## config.mk

```make
export PLATFORM = ihp-sg13g2
export DESIGN_NAME = fetch_queue
export DESIGN_NICKNAME = d
export VERILOG_FILES = /design/src/rtl/fetch_queue.sv
export SDC_FILE = /design/constraint.sdc
export NUM_CORES = 1
export LEC_CHECK = 0
export ABC_CLOCK_PERIOD_IN_PS = 3330
export BUFFER_PORTS_ARGS = -buffer_cell sg13g2_buf_2
export CELL_PAD_IN_SITES_DETAIL_PLACEMENT = 0
export CELL_PAD_IN_SITES_GLOBAL_PLACEMENT = 1
export CORE_ASPECT_RATIO = 0.75
export CORE_MARGIN = 30
export CORE_UTILIZATION = 55
export CTS_CLUSTER_DIAMETER = 40
export DETAILED_ROUTE_END_ITERATION = 7
export PLACE_DENSITY_LB_ADDON = 0.1
export SKIP_LAST_GASP = 1
export SYNTH_ARGS = -nofsm -noshare
export SYNTH_HDL_FRONTEND = slang
export SYNTH_SLANG_ARGS = --single-unit
```

## constraint.sdc

```tcl
create_clock -name clk -period 3.33 [get_ports clk]
set_input_delay 0.8325 -clock clk [delete_from_list [all_inputs] [get_ports clk]]
set_output_delay 0.8325 -clock clk [all_outputs]
set_load 0.005 [all_outputs]
```

## src/rtl/fetch_queue.sv

```systemverilog
// fetch_queue: circular instruction-fetch buffer between fetch and decode.
// Each entry holds a {PC, instruction} pair. Flush has priority over push and pop.
// The head entry is presented combinationally, and pc_out/instr_out read 0 (nop) when empty.
// Optional feature: define FETCH_QUEUE_BYPASS_EN to add an empty-queue bypass.
// With the bypass, a push into an empty queue appears on the outputs in the same cycle.
// If decode pops in that same cycle, the entry is consumed without being stored.
module fetch_queue #(
    parameter int DEPTH = 4
) (
    input  logic        clk,
    input  logic        reset,
    input  logic        push,
    input  logic [31:0] push_pc,
    input  logic [31:0] push_instr,
    output logic        full,
    input  logic        pop,
    output logic        valid,
    output logic [31:0] pc_out,
    output logic [31:0] instr_out,
    input  logic        flush,
    output logic [3:0]  count
);

    // DEPTH is restricted to powers of two, so the pointers wrap by plain overflow.
    localparam int             AW        = $clog2(DEPTH);
    localparam logic [AW-1:0]  PTR_ONE   = AW'(1);
    localparam logic [3:0]     DEPTH_CNT = 4'(DEPTH);

    logic [63:0]   mem_q [DEPTH];
    logic [AW-1:0] wr_ptr_q, wr_ptr_d;
    logic [AW-1:0] rd_ptr_q, rd_ptr_d;
    logic [3:0]    count_q, count_d;

    logic stored_valid;
    logic pop_ok;
    logic push_ok;
    logic bypass_take;

    assign stored_valid = (count_q != 4'd0);
    assign full         = (count_q == DEPTH_CNT);
    assign count        = count_q;

    // Decide which of this cycle's requests are actually accepted at the edge
    always_comb begin
        bypass_take = 1'b0;
`ifdef FETCH_QUEUE_BYPASS_EN
        bypass_take = !stored_valid && push && pop && !flush;
`endif
        pop_ok  = pop && stored_valid && !flush;
        // A full queue can still take a push when the head leaves in the same cycle
        push_ok = push && !flush && !bypass_take && (!full || pop_ok);
    end

    // Next-state for pointers and occupancy
    always_comb begin
        wr_ptr_d = wr_ptr_q;
        rd_ptr_d = rd_ptr_q;
        count_d  = count_q;
        if (flush) begin
            wr_ptr_d = '0;
            rd_ptr_d = '0;
            count_d  = 4'd0;
        end else begin
            if (push_ok) begin
                wr_ptr_d = wr_ptr_q + PTR_ONE;
            end
            if (pop_ok) begin
                rd_ptr_d = rd_ptr_q + PTR_ONE;
            end
            if (push_ok && !pop_ok) begin
                count_d = count_q + 4'd1;
            end else if (!push_ok && pop_ok) begin
                count_d = count_q - 4'd1;
            end
        end
    end

    // Pointer and count registers; reset empties the queue immediately
    always_ff @(posedge clk or negedge reset) begin
        if (!reset) begin
            wr_ptr_q <= '0;
            rd_ptr_q <= '0;
            count_q  <= 4'd0;
        end else begin
            wr_ptr_q <= wr_ptr_d;
            rd_ptr_q <= rd_ptr_d;
            count_q  <= count_d;
        end
    end

    // Entry storage; contents are don't-care while empty, so no reset is needed
    always_ff @(posedge clk) begin
        if (push_ok) begin
            mem_q[wr_ptr_q] <= {push_pc, push_instr};
        end
    end

    // Head presentation: stored head first, otherwise optional bypass, otherwise nop
    always_comb begin
        valid     = stored_valid;
        pc_out    = 32'h0000_0000;
        instr_out = 32'h0000_0000;
        if (stored_valid) begin
            {pc_out, instr_out} = mem_q[rd_ptr_q];
        end
`ifdef FETCH_QUEUE_BYPASS_EN
        else if (reset && push && !flush) begin
            valid     = 1'b1;
            pc_out    = push_pc;
            instr_out = push_instr;
        end
`endif
    end

endmodule

```

==> qor.csv, run 1 <==
metric;value;unit
status;complete, no violations;
core footprint;39400;sq um
Area Growth Syn to Fin;24.5;%
total track usage;0.0727;
total power;12.7;mW
I/O Pins;139;
final hold violations;0;
clock latency on the worst-skew pair;0.32;ns
Clock Sinks;264;
synth unique cells;29;
clock transition at the registers of the reported paths;0.03;ns
n_diodes;0;
worst slew pin tran;0.520;ns
DP HPWL;29000;microns
initial antenna violation count;0;
most area-hungry cell type in the Yosys netlist;dfrbpq_1;
Cells after Synth;771;
CTS root buf;buf_8;
static leakage;944;nW
Hold/Removal Path Class;reg -> reg;
Die Footprint;68300;sq um
router iterations before antenna repair;4;
Hold Buf Count CTS;0;
Comb power frac;0.221;
Tmin final;2.56;ns
Yosys reg bits;264;
num rows;45;
Initial Utilization;0.564;
post-route ant nets;0;
share of cells above drive strength 1;0.177;
largest net degree at the start of global routing;9;
top area cells in the synthesized netlist;dfrbpq_1 58%, mux2_1 21%, mux4_1 11%, and2_1 2.7%, buf_16 1.4%;
Clk pwr share;0.278;
Seq/Total Area, Yosys;0.583;
Synth Warn #;1;
via count;6989;
syn_area_per_cell;28.8;sq um
WP data required;2.50;ns
Overflow after GRT;0;
Hold Startpoint;mem_q[1][18];
Tap Cells;0;
Fin Setup TNS;0;ns
Synth top area share;0.583;
critical path type;reg -> out;
FMAX;390;MHz
initial DRC count;200;
Seq pwr share;0.501;
part of the cycle the worst path needs;0.770;
critical path launch point type;flop;
WL/cell;29.9;microns
Primary FF master, synth;dfrbpq_1;
chip height;234;microns
vias in the first global route;8114;
Setup Buffers After CTS;0;
Crit path arrival time;1.73;ns
H-tree depth;3;
headroom to the max-slew limit;0.793;
Post-synth top cells;264 x dfrbpq_1, 257 x mux2_1, 67 x and2_1;
Worst Setup SP;count[3];
Critical Path End Type;output pin;
maximum VDD drop;7.30;mV
skew final;0.00783;ns
cell-internal power;10.2;mW
cts bufs inserted;51;
PostCTS Resize Cnt;0;
Metal4 wire length;101;microns
count leader, synth;dfrbpq_1;
max-cap viol count;0;
Cell Pwr Density;460;nW/um^2
CP max FO;8;
CTS tree;done;
Metal2 WL;20000;microns
Metal3 wire length;17700;microns
Die Span X;292;microns
clock buffer depth;3;
via/cell ratio;5.52;
first-pass GRT wire length;58200;microns
final setup fails;0;
post-synthesis instance area;22200;sq um
P_sw;2.55;mW
reg2reg start;count[3];
Slew Viols, Final;0;
buffers added on ports;138;
max-fanout violation count;0;
RePlAce Congestion;0.535;
Total Routed Length;37900;microns
switch share;0.200;
RSZ-0062 raised after global routing;false;
# DRC;0;
Final Net Count;1306;
-- critical path: stages, from the launching register on --
cell and delay [ns]:
dfrbpq_1 0.23, nor3_2 0.17, nand2b_1 0.26, buf_1 0.23, buf_1 0.18, buf_1 0.16, and2_1 0.10, buf_2 0.08
-- state kept, by name (all words and copies together), names as in the netlist --
register,count
count,4
wr_ptr_q,2
mem_q,256
rd_ptr_q,2
-- cells in the final DEF, fill, tap and decap left out, drive strengths merged, types with 3 or more instances in the layout --
cell type,synthesis,routed
a21oi,5,5
and2,67,67
buf,60,282
dfrbpq,264,264
inv,2,20
mux2,257,257
mux4,64,64
nand2b,6,6
nand3,5,5
nand4,3,3
nor2,9,9
nor2b,6,6
o21ai,3,3
tiehi,1,256
xnor2,4,4
-- power by group through the flow --
stage | Sequential (mW) | Combinational, mW | Clock (mW)
finish | 6.37 | 2.81 | 3.53
global route | 6.47 | 3.11 | 3.67
CTS | 6.39 | 2.90 | 3.56
detailed placement | 6.42 | 2.87 | 0
global placement | 6.40 | 2.84 | 0
floorplan | 6.24 | 2.01 | 0
-- worst paths after layout --
kind                                       to  slack [ns]  cells after the start
worst min register to register   mem_q[1][18]        0.31                      1
worst max register to register   mem_q[1][38]        1.57                      7
worst max-delay path            instr_out[16]        0.77                      7
worst min-delay path             mem_q[1][18]        0.31                      1
max in group asynchronous         rd_ptr_q[0]        2.52                      1
min in group asynchronous            count[3]        0.79                      1
-- layout make-up --
cell class | count | area, sq um
clock buffer | 64 | 2550
clock inverter | 18 | 122
fill | 1696 | 11700
inverter | 2 | 10.9
multi-input combinational | 444 | 8280
sequential | 264 | 12900
tie | 256 | 1860
timing repair buffer | 218 | 1860
-- metrics by stage --
| step | area, sq um | worst slack, ns | cells | hold slack [ns] | utilization |
|---|---|---|---|---|---|
| 2_1_floorplan | 24000 | 1.50 | 1026 | 0.299 | - |
| 3_3_place_gp | 24900 | 1.05 | 1184 | 0.308 | 0.634 |
| 3_5_place_dp | 24900 | 0.976 | 1184 | 0.309 | 0.634 |
| 4_1_cts | 27600 | 0.704 | 1266 | 0.317 | 0.702 |
| 5_1_grt | 27600 | 0.552 | 1266 | 0.325 | 0.702 |
| 6_report | 27600 | 0.767 | 1266 | 0.314 | 0.702 |
-- cell families after synthesis --
kind of cell	after synthesis	share of synthesized area
flops	264	0.583
xor+xnor	6	0.00393
mux	321	0.320
buf+inv	62	0.0436
compound gates	12	0.00573
simple gates	105	0.0433
other cells	1	0.000327
-- routing by layer --
| layer | track usage | share of wire | vias to the layer above |
|---|---|---|---|
| Metal2 | 0.169 | 0.53 | 3171 |
| Metal4 | 0 | 0.0027 | 0 |
| Metal3 | 0.126 | 0.47 | 22 |
| Metal5 | 0 | 0 | - |
| Metal1 | - | - | 3796 |
(Power assumes the default switching activity.)
==> inputs of run 2 (changes only) <==
--- a/config.mk
+++ b/config.mk
@@ -5,13 +5,13 @@
 export SDC_FILE = /design/constraint.sdc
 export NUM_CORES = 1
 export LEC_CHECK = 0
-export ABC_CLOCK_PERIOD_IN_PS = 3330
+export ABC_CLOCK_PERIOD_IN_PS = 2300
 export BUFFER_PORTS_ARGS = -buffer_cell sg13g2_buf_2
 export CELL_PAD_IN_SITES_DETAIL_PLACEMENT = 0
 export CELL_PAD_IN_SITES_GLOBAL_PLACEMENT = 1
 export CORE_ASPECT_RATIO = 0.75
 export CORE_MARGIN = 30
-export CORE_UTILIZATION = 55
+export CORE_UTILIZATION = 46
 export CTS_CLUSTER_DIAMETER = 40
 export DETAILED_ROUTE_END_ITERATION = 7
 export PLACE_DENSITY_LB_ADDON = 0.1
==> constraint.sdc (replaced) <==
create_clock -name clk -period 2.3 [get_ports clk]
set_input_delay 0.575 -clock clk [delete_from_list [all_inputs] [get_ports clk]]
set_output_delay 0.575 -clock clk [all_outputs]
set_load 0.005 [all_outputs]
==> run 2 against run 1 <==
Sequential power up 45%. Global-route usage down 0.68 points. Non-clock buffer count up 10. Wire length up 3.6%. Final area up 1.0%. Clock-buffer cell count down 1. Via count down 0.26%. Core utilization down 12 points. Worst hold slack worse by 0.0016 ns. First-iteration DRC count up 24%. Final cell count up 1.3%. Die area up 15%. Critical endpoint is now pc_out[18]. Largest cell class unchanged. Largest power group unchanged. Highest routed layer is now Metal5.
==> qor.csv, run 2 (synthesized netlist as in run 1, its figures left out) <==
metric;value;unit;change
status;complete, no violations;;
Slew Viols, Final;0;;unchanged
H-tree depth;3;;unchanged
via count;6971;;-0.26%
Critical Path Most Common Cell;buf_2;;
slowest CP cell;dfrbpq_1;;
Tap Cells;0;;unchanged
CP max FO;8;;unchanged
CP Buf/Inv Count;3;;-1
Tmin final;2.10;ns;
Hold/Removal Path Class;reg -> reg;;
part of the cycle the worst path needs;0.913;;
Comb power frac;0.222;;about the same
headroom to the max-slew limit;0.793;;about the same
I/O Pins;139;;unchanged
max FFs per register;256;;unchanged
Seq pwr share;0.497;;-0.004
post-route ant nets;0;;unchanged
PostCTS Resize Cnt;0;;unchanged
maximum VDD drop;5.63;mV;-23%
final hold violations;0;;unchanged
RSZ-0062 raised after global routing;false;;
largest net degree at the start of global routing;9;;unchanged
clock transition at the registers of the reported paths;0.03;ns;about the same
skew final;0.00682;ns;-0.00101 ns
Die Footprint;78500;sq um;+15%
critical path type;reg -> out;;
FMAX;476;MHz;
CTS tree;done;;
Fin Setup TNS;0;ns;unchanged
static leakage;1460;nW;+55%
WL/cell;30.6;microns;+2.2%
CTS root buf;buf_8;;
switch share;0.203;;+0.00238
reg2reg start;count[3];;
Setup Buffers After CTS;0;;unchanged
max-cap viol count;0;;unchanged
Initial Utilization;0.464;;-0.0997
clock latency on the worst-skew pair;0.32;ns;about the same
Die Span X;314;microns;+7.4%
share of cells above drive strength 1;0.191;;+0.0140
Crit path arrival time;1.52;ns;-0.21 ns
final setup fails;0;;unchanged
cell-internal power;14.8;mW;+46%
n_diodes;0;;unchanged
Slowest Stage Delay on Critical Path;0.37;ns;+0.11 ns
Util after Layout;0.584;;-0.118
Metal3 wire length;18400;microns;+3.9%
# DRC;0;;unchanged
Final Net Count;1320;;+1.1%
WP data required;1.73;ns;-0.77 ns
Overflow after GRT;0;;unchanged
Metal4 wire length;173;microns;+71%
vias in the first global route;8099;;-0.18%
P_sw;3.77;mW;+48%
first-pass GRT wire length;59700;microns;+2.6%
Hold Buf Count CTS;0;;unchanged
total track usage;0.0659;;-0.00679
Area Growth Syn to Fin;25.8;%;
Clock Sinks;264;;unchanged
Top Family by Delay on Critical Path;buffers and inverters;;
Most flops, register;mem_q;;
Metal2 WL;20600;microns;+3.0%
Clk pwr share;0.282;;+0.004
crit path cell chain;buf_8 -> buf_2 -> mux4_1 -> and2_1 -> buf_2;;
router iterations before antenna repair;4;;unchanged
buffers added on ports;138;;unchanged
core footprint;47800;sq um;+21%
Hold Startpoint;mem_q[1][24];;
Total Routed Length;39200;microns;+3.6%
Fillers;2343;;+38%
cts bufs inserted;55;;+7.8%
RePlAce Congestion;0.531;;-0.75%
clock buffer depth;3;;unchanged
max-fanout violation count;0;;unchanged
most common cell after layout, fill and taps aside;dfrbpq_1;;
num rows;50;;+11%
commonest cells after routing, fill and taps aside;264 x dfrbpq_1, 257 x mux2_1, 256 x tiehi;;
Cell Pwr Density;666;nW/um^2;+45%
chip height;250;microns;+6.9%
via/cell ratio;5.43;;-1.6%
Critical Path End Type;output pin;;
initial antenna violation count;0;;unchanged
Worst Setup SP;rd_ptr_q[0];;
worst slew pin tran;0.518;ns;-0.00141 ns
critical path launch point type;flop;;
DP HPWL;29800;microns;+2.6%
initial DRC count;247;;+24%
[run 2: changes by cell type in the layout (fill, tap and decap cells not counted)]
cell,before,now
buf_1,70,63
buf_16,48,50
buf_2,146,154
buf_4,2,6
buf_8,16,18
inv_1,9,12
inv_4,1,6
[run 2: through the flow]
step,instances,total power [mW],worst slack (ns),instance area (sq um),hold slack [ns]
2_1_floorplan,1026,11.9,0.727,24000,0.299
3_3_place_gp,1194,13.5,0.371,25100,0.308
3_5_place_dp,1194,13.5,0.311,25100,0.310
4_1_cts,1283,18.8,0.0654,27900,0.317
5_1_grt,1283,19.4,0.0425,27900,0.322
6_report,1283,18.6,0.201,27900,0.313
[run 2: cell type report]
type	count	area (sq um)	share of cell area
clock buffers	63	2570	0.0923
clock inverters	26	192	0.00689
inverters	2	10.9	0.000390
multi-input cells	444	8280	0.297
flip-flops and latches	264	12900	0.463
tie cells	256	1860	0.0666
repair buffers	228	2060	0.0738
[run 2: path summary, 6_finish.rpt]
kind,slack (ns),depth (start not counted),endpoint
setup / recovery,0.20,5,pc_out[18]
min in group asynchronous,0.53,1,rd_ptr_q[1]
setup reg to reg,0.59,6,mem_q[1][36]
hold / removal,0.31,1,mem_q[1][24]
hold reg to reg,0.31,1,mem_q[1][24]
max in group asynchronous,1.75,1,wr_ptr_q[1]
[run 2: layer usage]
metal,track usage,vias to the layer above,part of all wire
Metal5,0,-,0.00018
Metal4,0,2,0.0044
Metal3,0.113,17,0.47
Metal2,0.154,3115,0.53
Metal1,-,3837,-
[run 2: worst register-to-register path, stage delays in order (launching register included)]
cell and delay, ns:
dfrbpq_1 0.25, nor3_2 0.20, nand3b_1 0.23, nand3_1 0.11, or3_1 0.26, buf_1 0.31
mux2_1 0.22
[run 2: power groups by stage]
stage	clock [mW]	combinational [mW]	sequential (mW)
floorplan	0	2.91	9.03
global placement	0	4.21	9.29
detailed placement	0	4.23	9.30
CTS	5.29	4.26	9.26
global route	5.47	4.57	9.39
finish	5.23	4.12	9.23
==> inputs of run 3 (changes only) <==
--- a/config.mk
+++ b/config.mk
@@ -14,7 +14,7 @@
 export CORE_UTILIZATION = 46
 export CTS_CLUSTER_DIAMETER = 40
 export DETAILED_ROUTE_END_ITERATION = 7
-export PLACE_DENSITY_LB_ADDON = 0.1
+export PLACE_DENSITY_LB_ADDON = 0.3
 export SKIP_LAST_GASP = 1
 export SYNTH_ARGS = -nofsm -noshare
 export SYNTH_HDL_FRONTEND = slang
==> run 3 against run 2 <==
Sequential share of layout area about the same. Sequential power barely moved. Largest power group unchanged. Register-to-register slack better by 0.05 ns. Via count grew 0.20%. Clock skew grew 0.0027 ns. Worst setup slack improved by 0.045 ns. Die area is the same. Core utilization increased by 0.057 points. First-iteration DRC count up 8.5%. Wire length fell by 1.3%.
==> qor.csv, run 3 (synthesized netlist as in run 1, its figures left out) <==
metric;value;unit;change
Metal3 wire length;17800;microns;-3.3%
CTS root buf;buf_8;;
max-fanout violation count;0;;unchanged
Overflow after GRT;0;;unchanged
via count;6985;;+0.20%
most common cell after layout, fill and taps aside;dfrbpq_1;;
final setup fails;0;;unchanged
WL/cell;30.2;microns;-1.3%
Seq pwr share;0.492;;-0.005
critical path type;reg -> out;;
Final Net Count;1319;;-0.076%
Cell Pwr Density;670;nW/um^2;+0.58%
H-tree depth;3;;unchanged
Metal4 wire length;147;microns;-15%
critical path launch point type;flop;;
Comb power frac;0.221;;about the same
clock latency on the worst-skew pair;0.32;ns;about the same
PostCTS Resize Cnt;0;;unchanged
total power;18.7;mW;+0.68%
post-route setup slack;0.246;ns;+0.0446 ns
Die Footprint;78500;sq um;unchanged
final hold violations;0;;unchanged
Critical Path End Type;output pin;;
clock buffer depth;3;;unchanged
Slew Viols, Final;0;;unchanged
share of cells above drive strength 1;0.190;;-0.000779
headroom to the max-slew limit;0.883;;+0.0894
maximum VDD drop;8.72;mV;+55%
Initial Utilization;0.464;;unchanged
max FFs per register;256;;unchanged
Die Span X;314;microns;unchanged
RSZ-0062 raised after global routing;false;;
Total Routed Length;38700;microns;-1.3%
Tmin final;2.05;ns;-0.0446 ns
vias in the first global route;8147;;+0.59%
P_sw;3.75;mW;-0.58%
Fillers;2332;;-0.47%
Fin Setup TNS;0;ns;unchanged
DP HPWL;29400;microns;-1.3%
max-cap viol count;0;;unchanged
Area Growth Syn to Fin;25.9;%;about the same
initial antenna violation count;0;;unchanged
commonest cells after routing, fill and taps aside;264 x dfrbpq_1, 257 x mux2_1, 256 x tiehi;;
router iterations before antenna repair;4;;unchanged
chip height;250;microns;unchanged
worst slew pin tran;0.294;ns;-0.224 ns
via/cell ratio;5.44;;+0.20%
Top Layer Used;Metal4;;
part of the cycle the worst path needs;0.893;;-0.0194
n_diodes;0;;unchanged
num rows;50;;unchanged
Hold/Removal Path Class;reg -> reg;;
CTS tree;done;;
Crit path arrival time;1.48;ns;-0.04 ns
Util after Layout;0.584;;about the same
Clock Sinks;264;;unchanged
clock transition at the registers of the reported paths;0.02;ns;about the same
buffers added on ports;138;;unchanged
core footprint;47800;sq um;unchanged
# DRC;0;;unchanged
Reg area;12900;sq um;unchanged
first-pass GRT wire length;59100;microns;-1.1%
cell-internal power;15.0;mW;+1.0%
FMAX;487;MHz;+2.2%
Multi-input gate area;8280;sq um;unchanged
RePlAce Congestion;0.533;;+0.21%
I/O Pins;139;;unchanged
total track usage;0.0649;;-0.000982
worst hold slack;0.313;ns;+0.000223 ns
post-route ant nets;0;;unchanged
static leakage;1460;nW;-0.26%
skew final;0.00950;ns;+0.00269 ns
Hold Buf Count CTS;0;;unchanged
Tap Cells;0;;unchanged
cts bufs inserted;56;;+1.8%
initial DRC count;268;;+8.5%
Most flops, register;mem_q;;
WP data required;1.73;ns;about the same
switch share;0.200;;-0.00254
Metal2 WL;20800;microns;+0.67%
pre-CTS setup slack;0.417;ns;+0.106 ns
Clk pwr share;0.287;;+0.005
CP max FO;7;;-1
largest net degree at the start of global routing;9;;unchanged
Setup Buffers After CTS;0;;unchanged
status;complete, no violations;;
run 3: changes by cell type in the layout (fill, tap and decap cells not counted), sizes merged:
cell  before  now
inv       28   24
buf      291  295
run 3: stage by stage:
step	instances	instance area, sq um
after global placement	1192	25100
after detailed placement	1192	25100
after floorplan	1026	24000
after CTS	1283	27900
after global routing	1283	27900
final	1283	27900
run 3: routing by layer:
layer | vias to the layer above | track usage
Metal2 | 3129 | 0.153
Metal3 | 15 | 0.111
Metal5 | - | 0
Metal1 | 3841 | -
Metal4 | 0 | 0.000659
run 3: power by group through the flow:
stage          Combinational, mW  Clock, mW  Sequential [mW]
2_1_floorplan               2.91          0             9.03
3_3_place_gp                4.21          0             9.25
3_5_place_dp                4.25          0             9.28
4_1_cts                     4.29       5.41             9.23
5_1_grt                     4.61       5.61             9.36
6_report                    4.13       5.37             9.21
run 3: critical path, stage by stage, from the launching register on:
cell,delay [ns]
dfrbpq_1,0.23
nor3_2,0.19
nand2b_1,0.16
buf_1,0.21
buf_1,0.18
and2_1,0.11
buf_2,0.08
run 3: path summary, 6_finish.rpt:
check / slack, ns / to / depth (start not counted) / start
max: 0.25 / pc_out[27] / 6 / count[3]
min: 0.31 / mem_q[2][32] / 1 / mem_q[2][32]
max reg2reg: 0.64 / mem_q[3][31] / 6 / count[3]
min reg2reg: 0.31 / mem_q[2][32] / 1 / mem_q[2][32]
max in group asynchronous: 1.75 / wr_ptr_q[0] / 1 / reset
min in group asynchronous: 0.53 / count[3] / 1 / reset
run 3: layout make-up:
type / instances / area share
clock buffer: 69 / 0.0965
multi-input combinational: 444 / 0.296
inverter: 2 / 0.000390
tie: 256 / 0.0665
clock inverter: 22 / 0.00533
sequential: 264 / 0.463
timing repair buffer: 226 / 0.0720
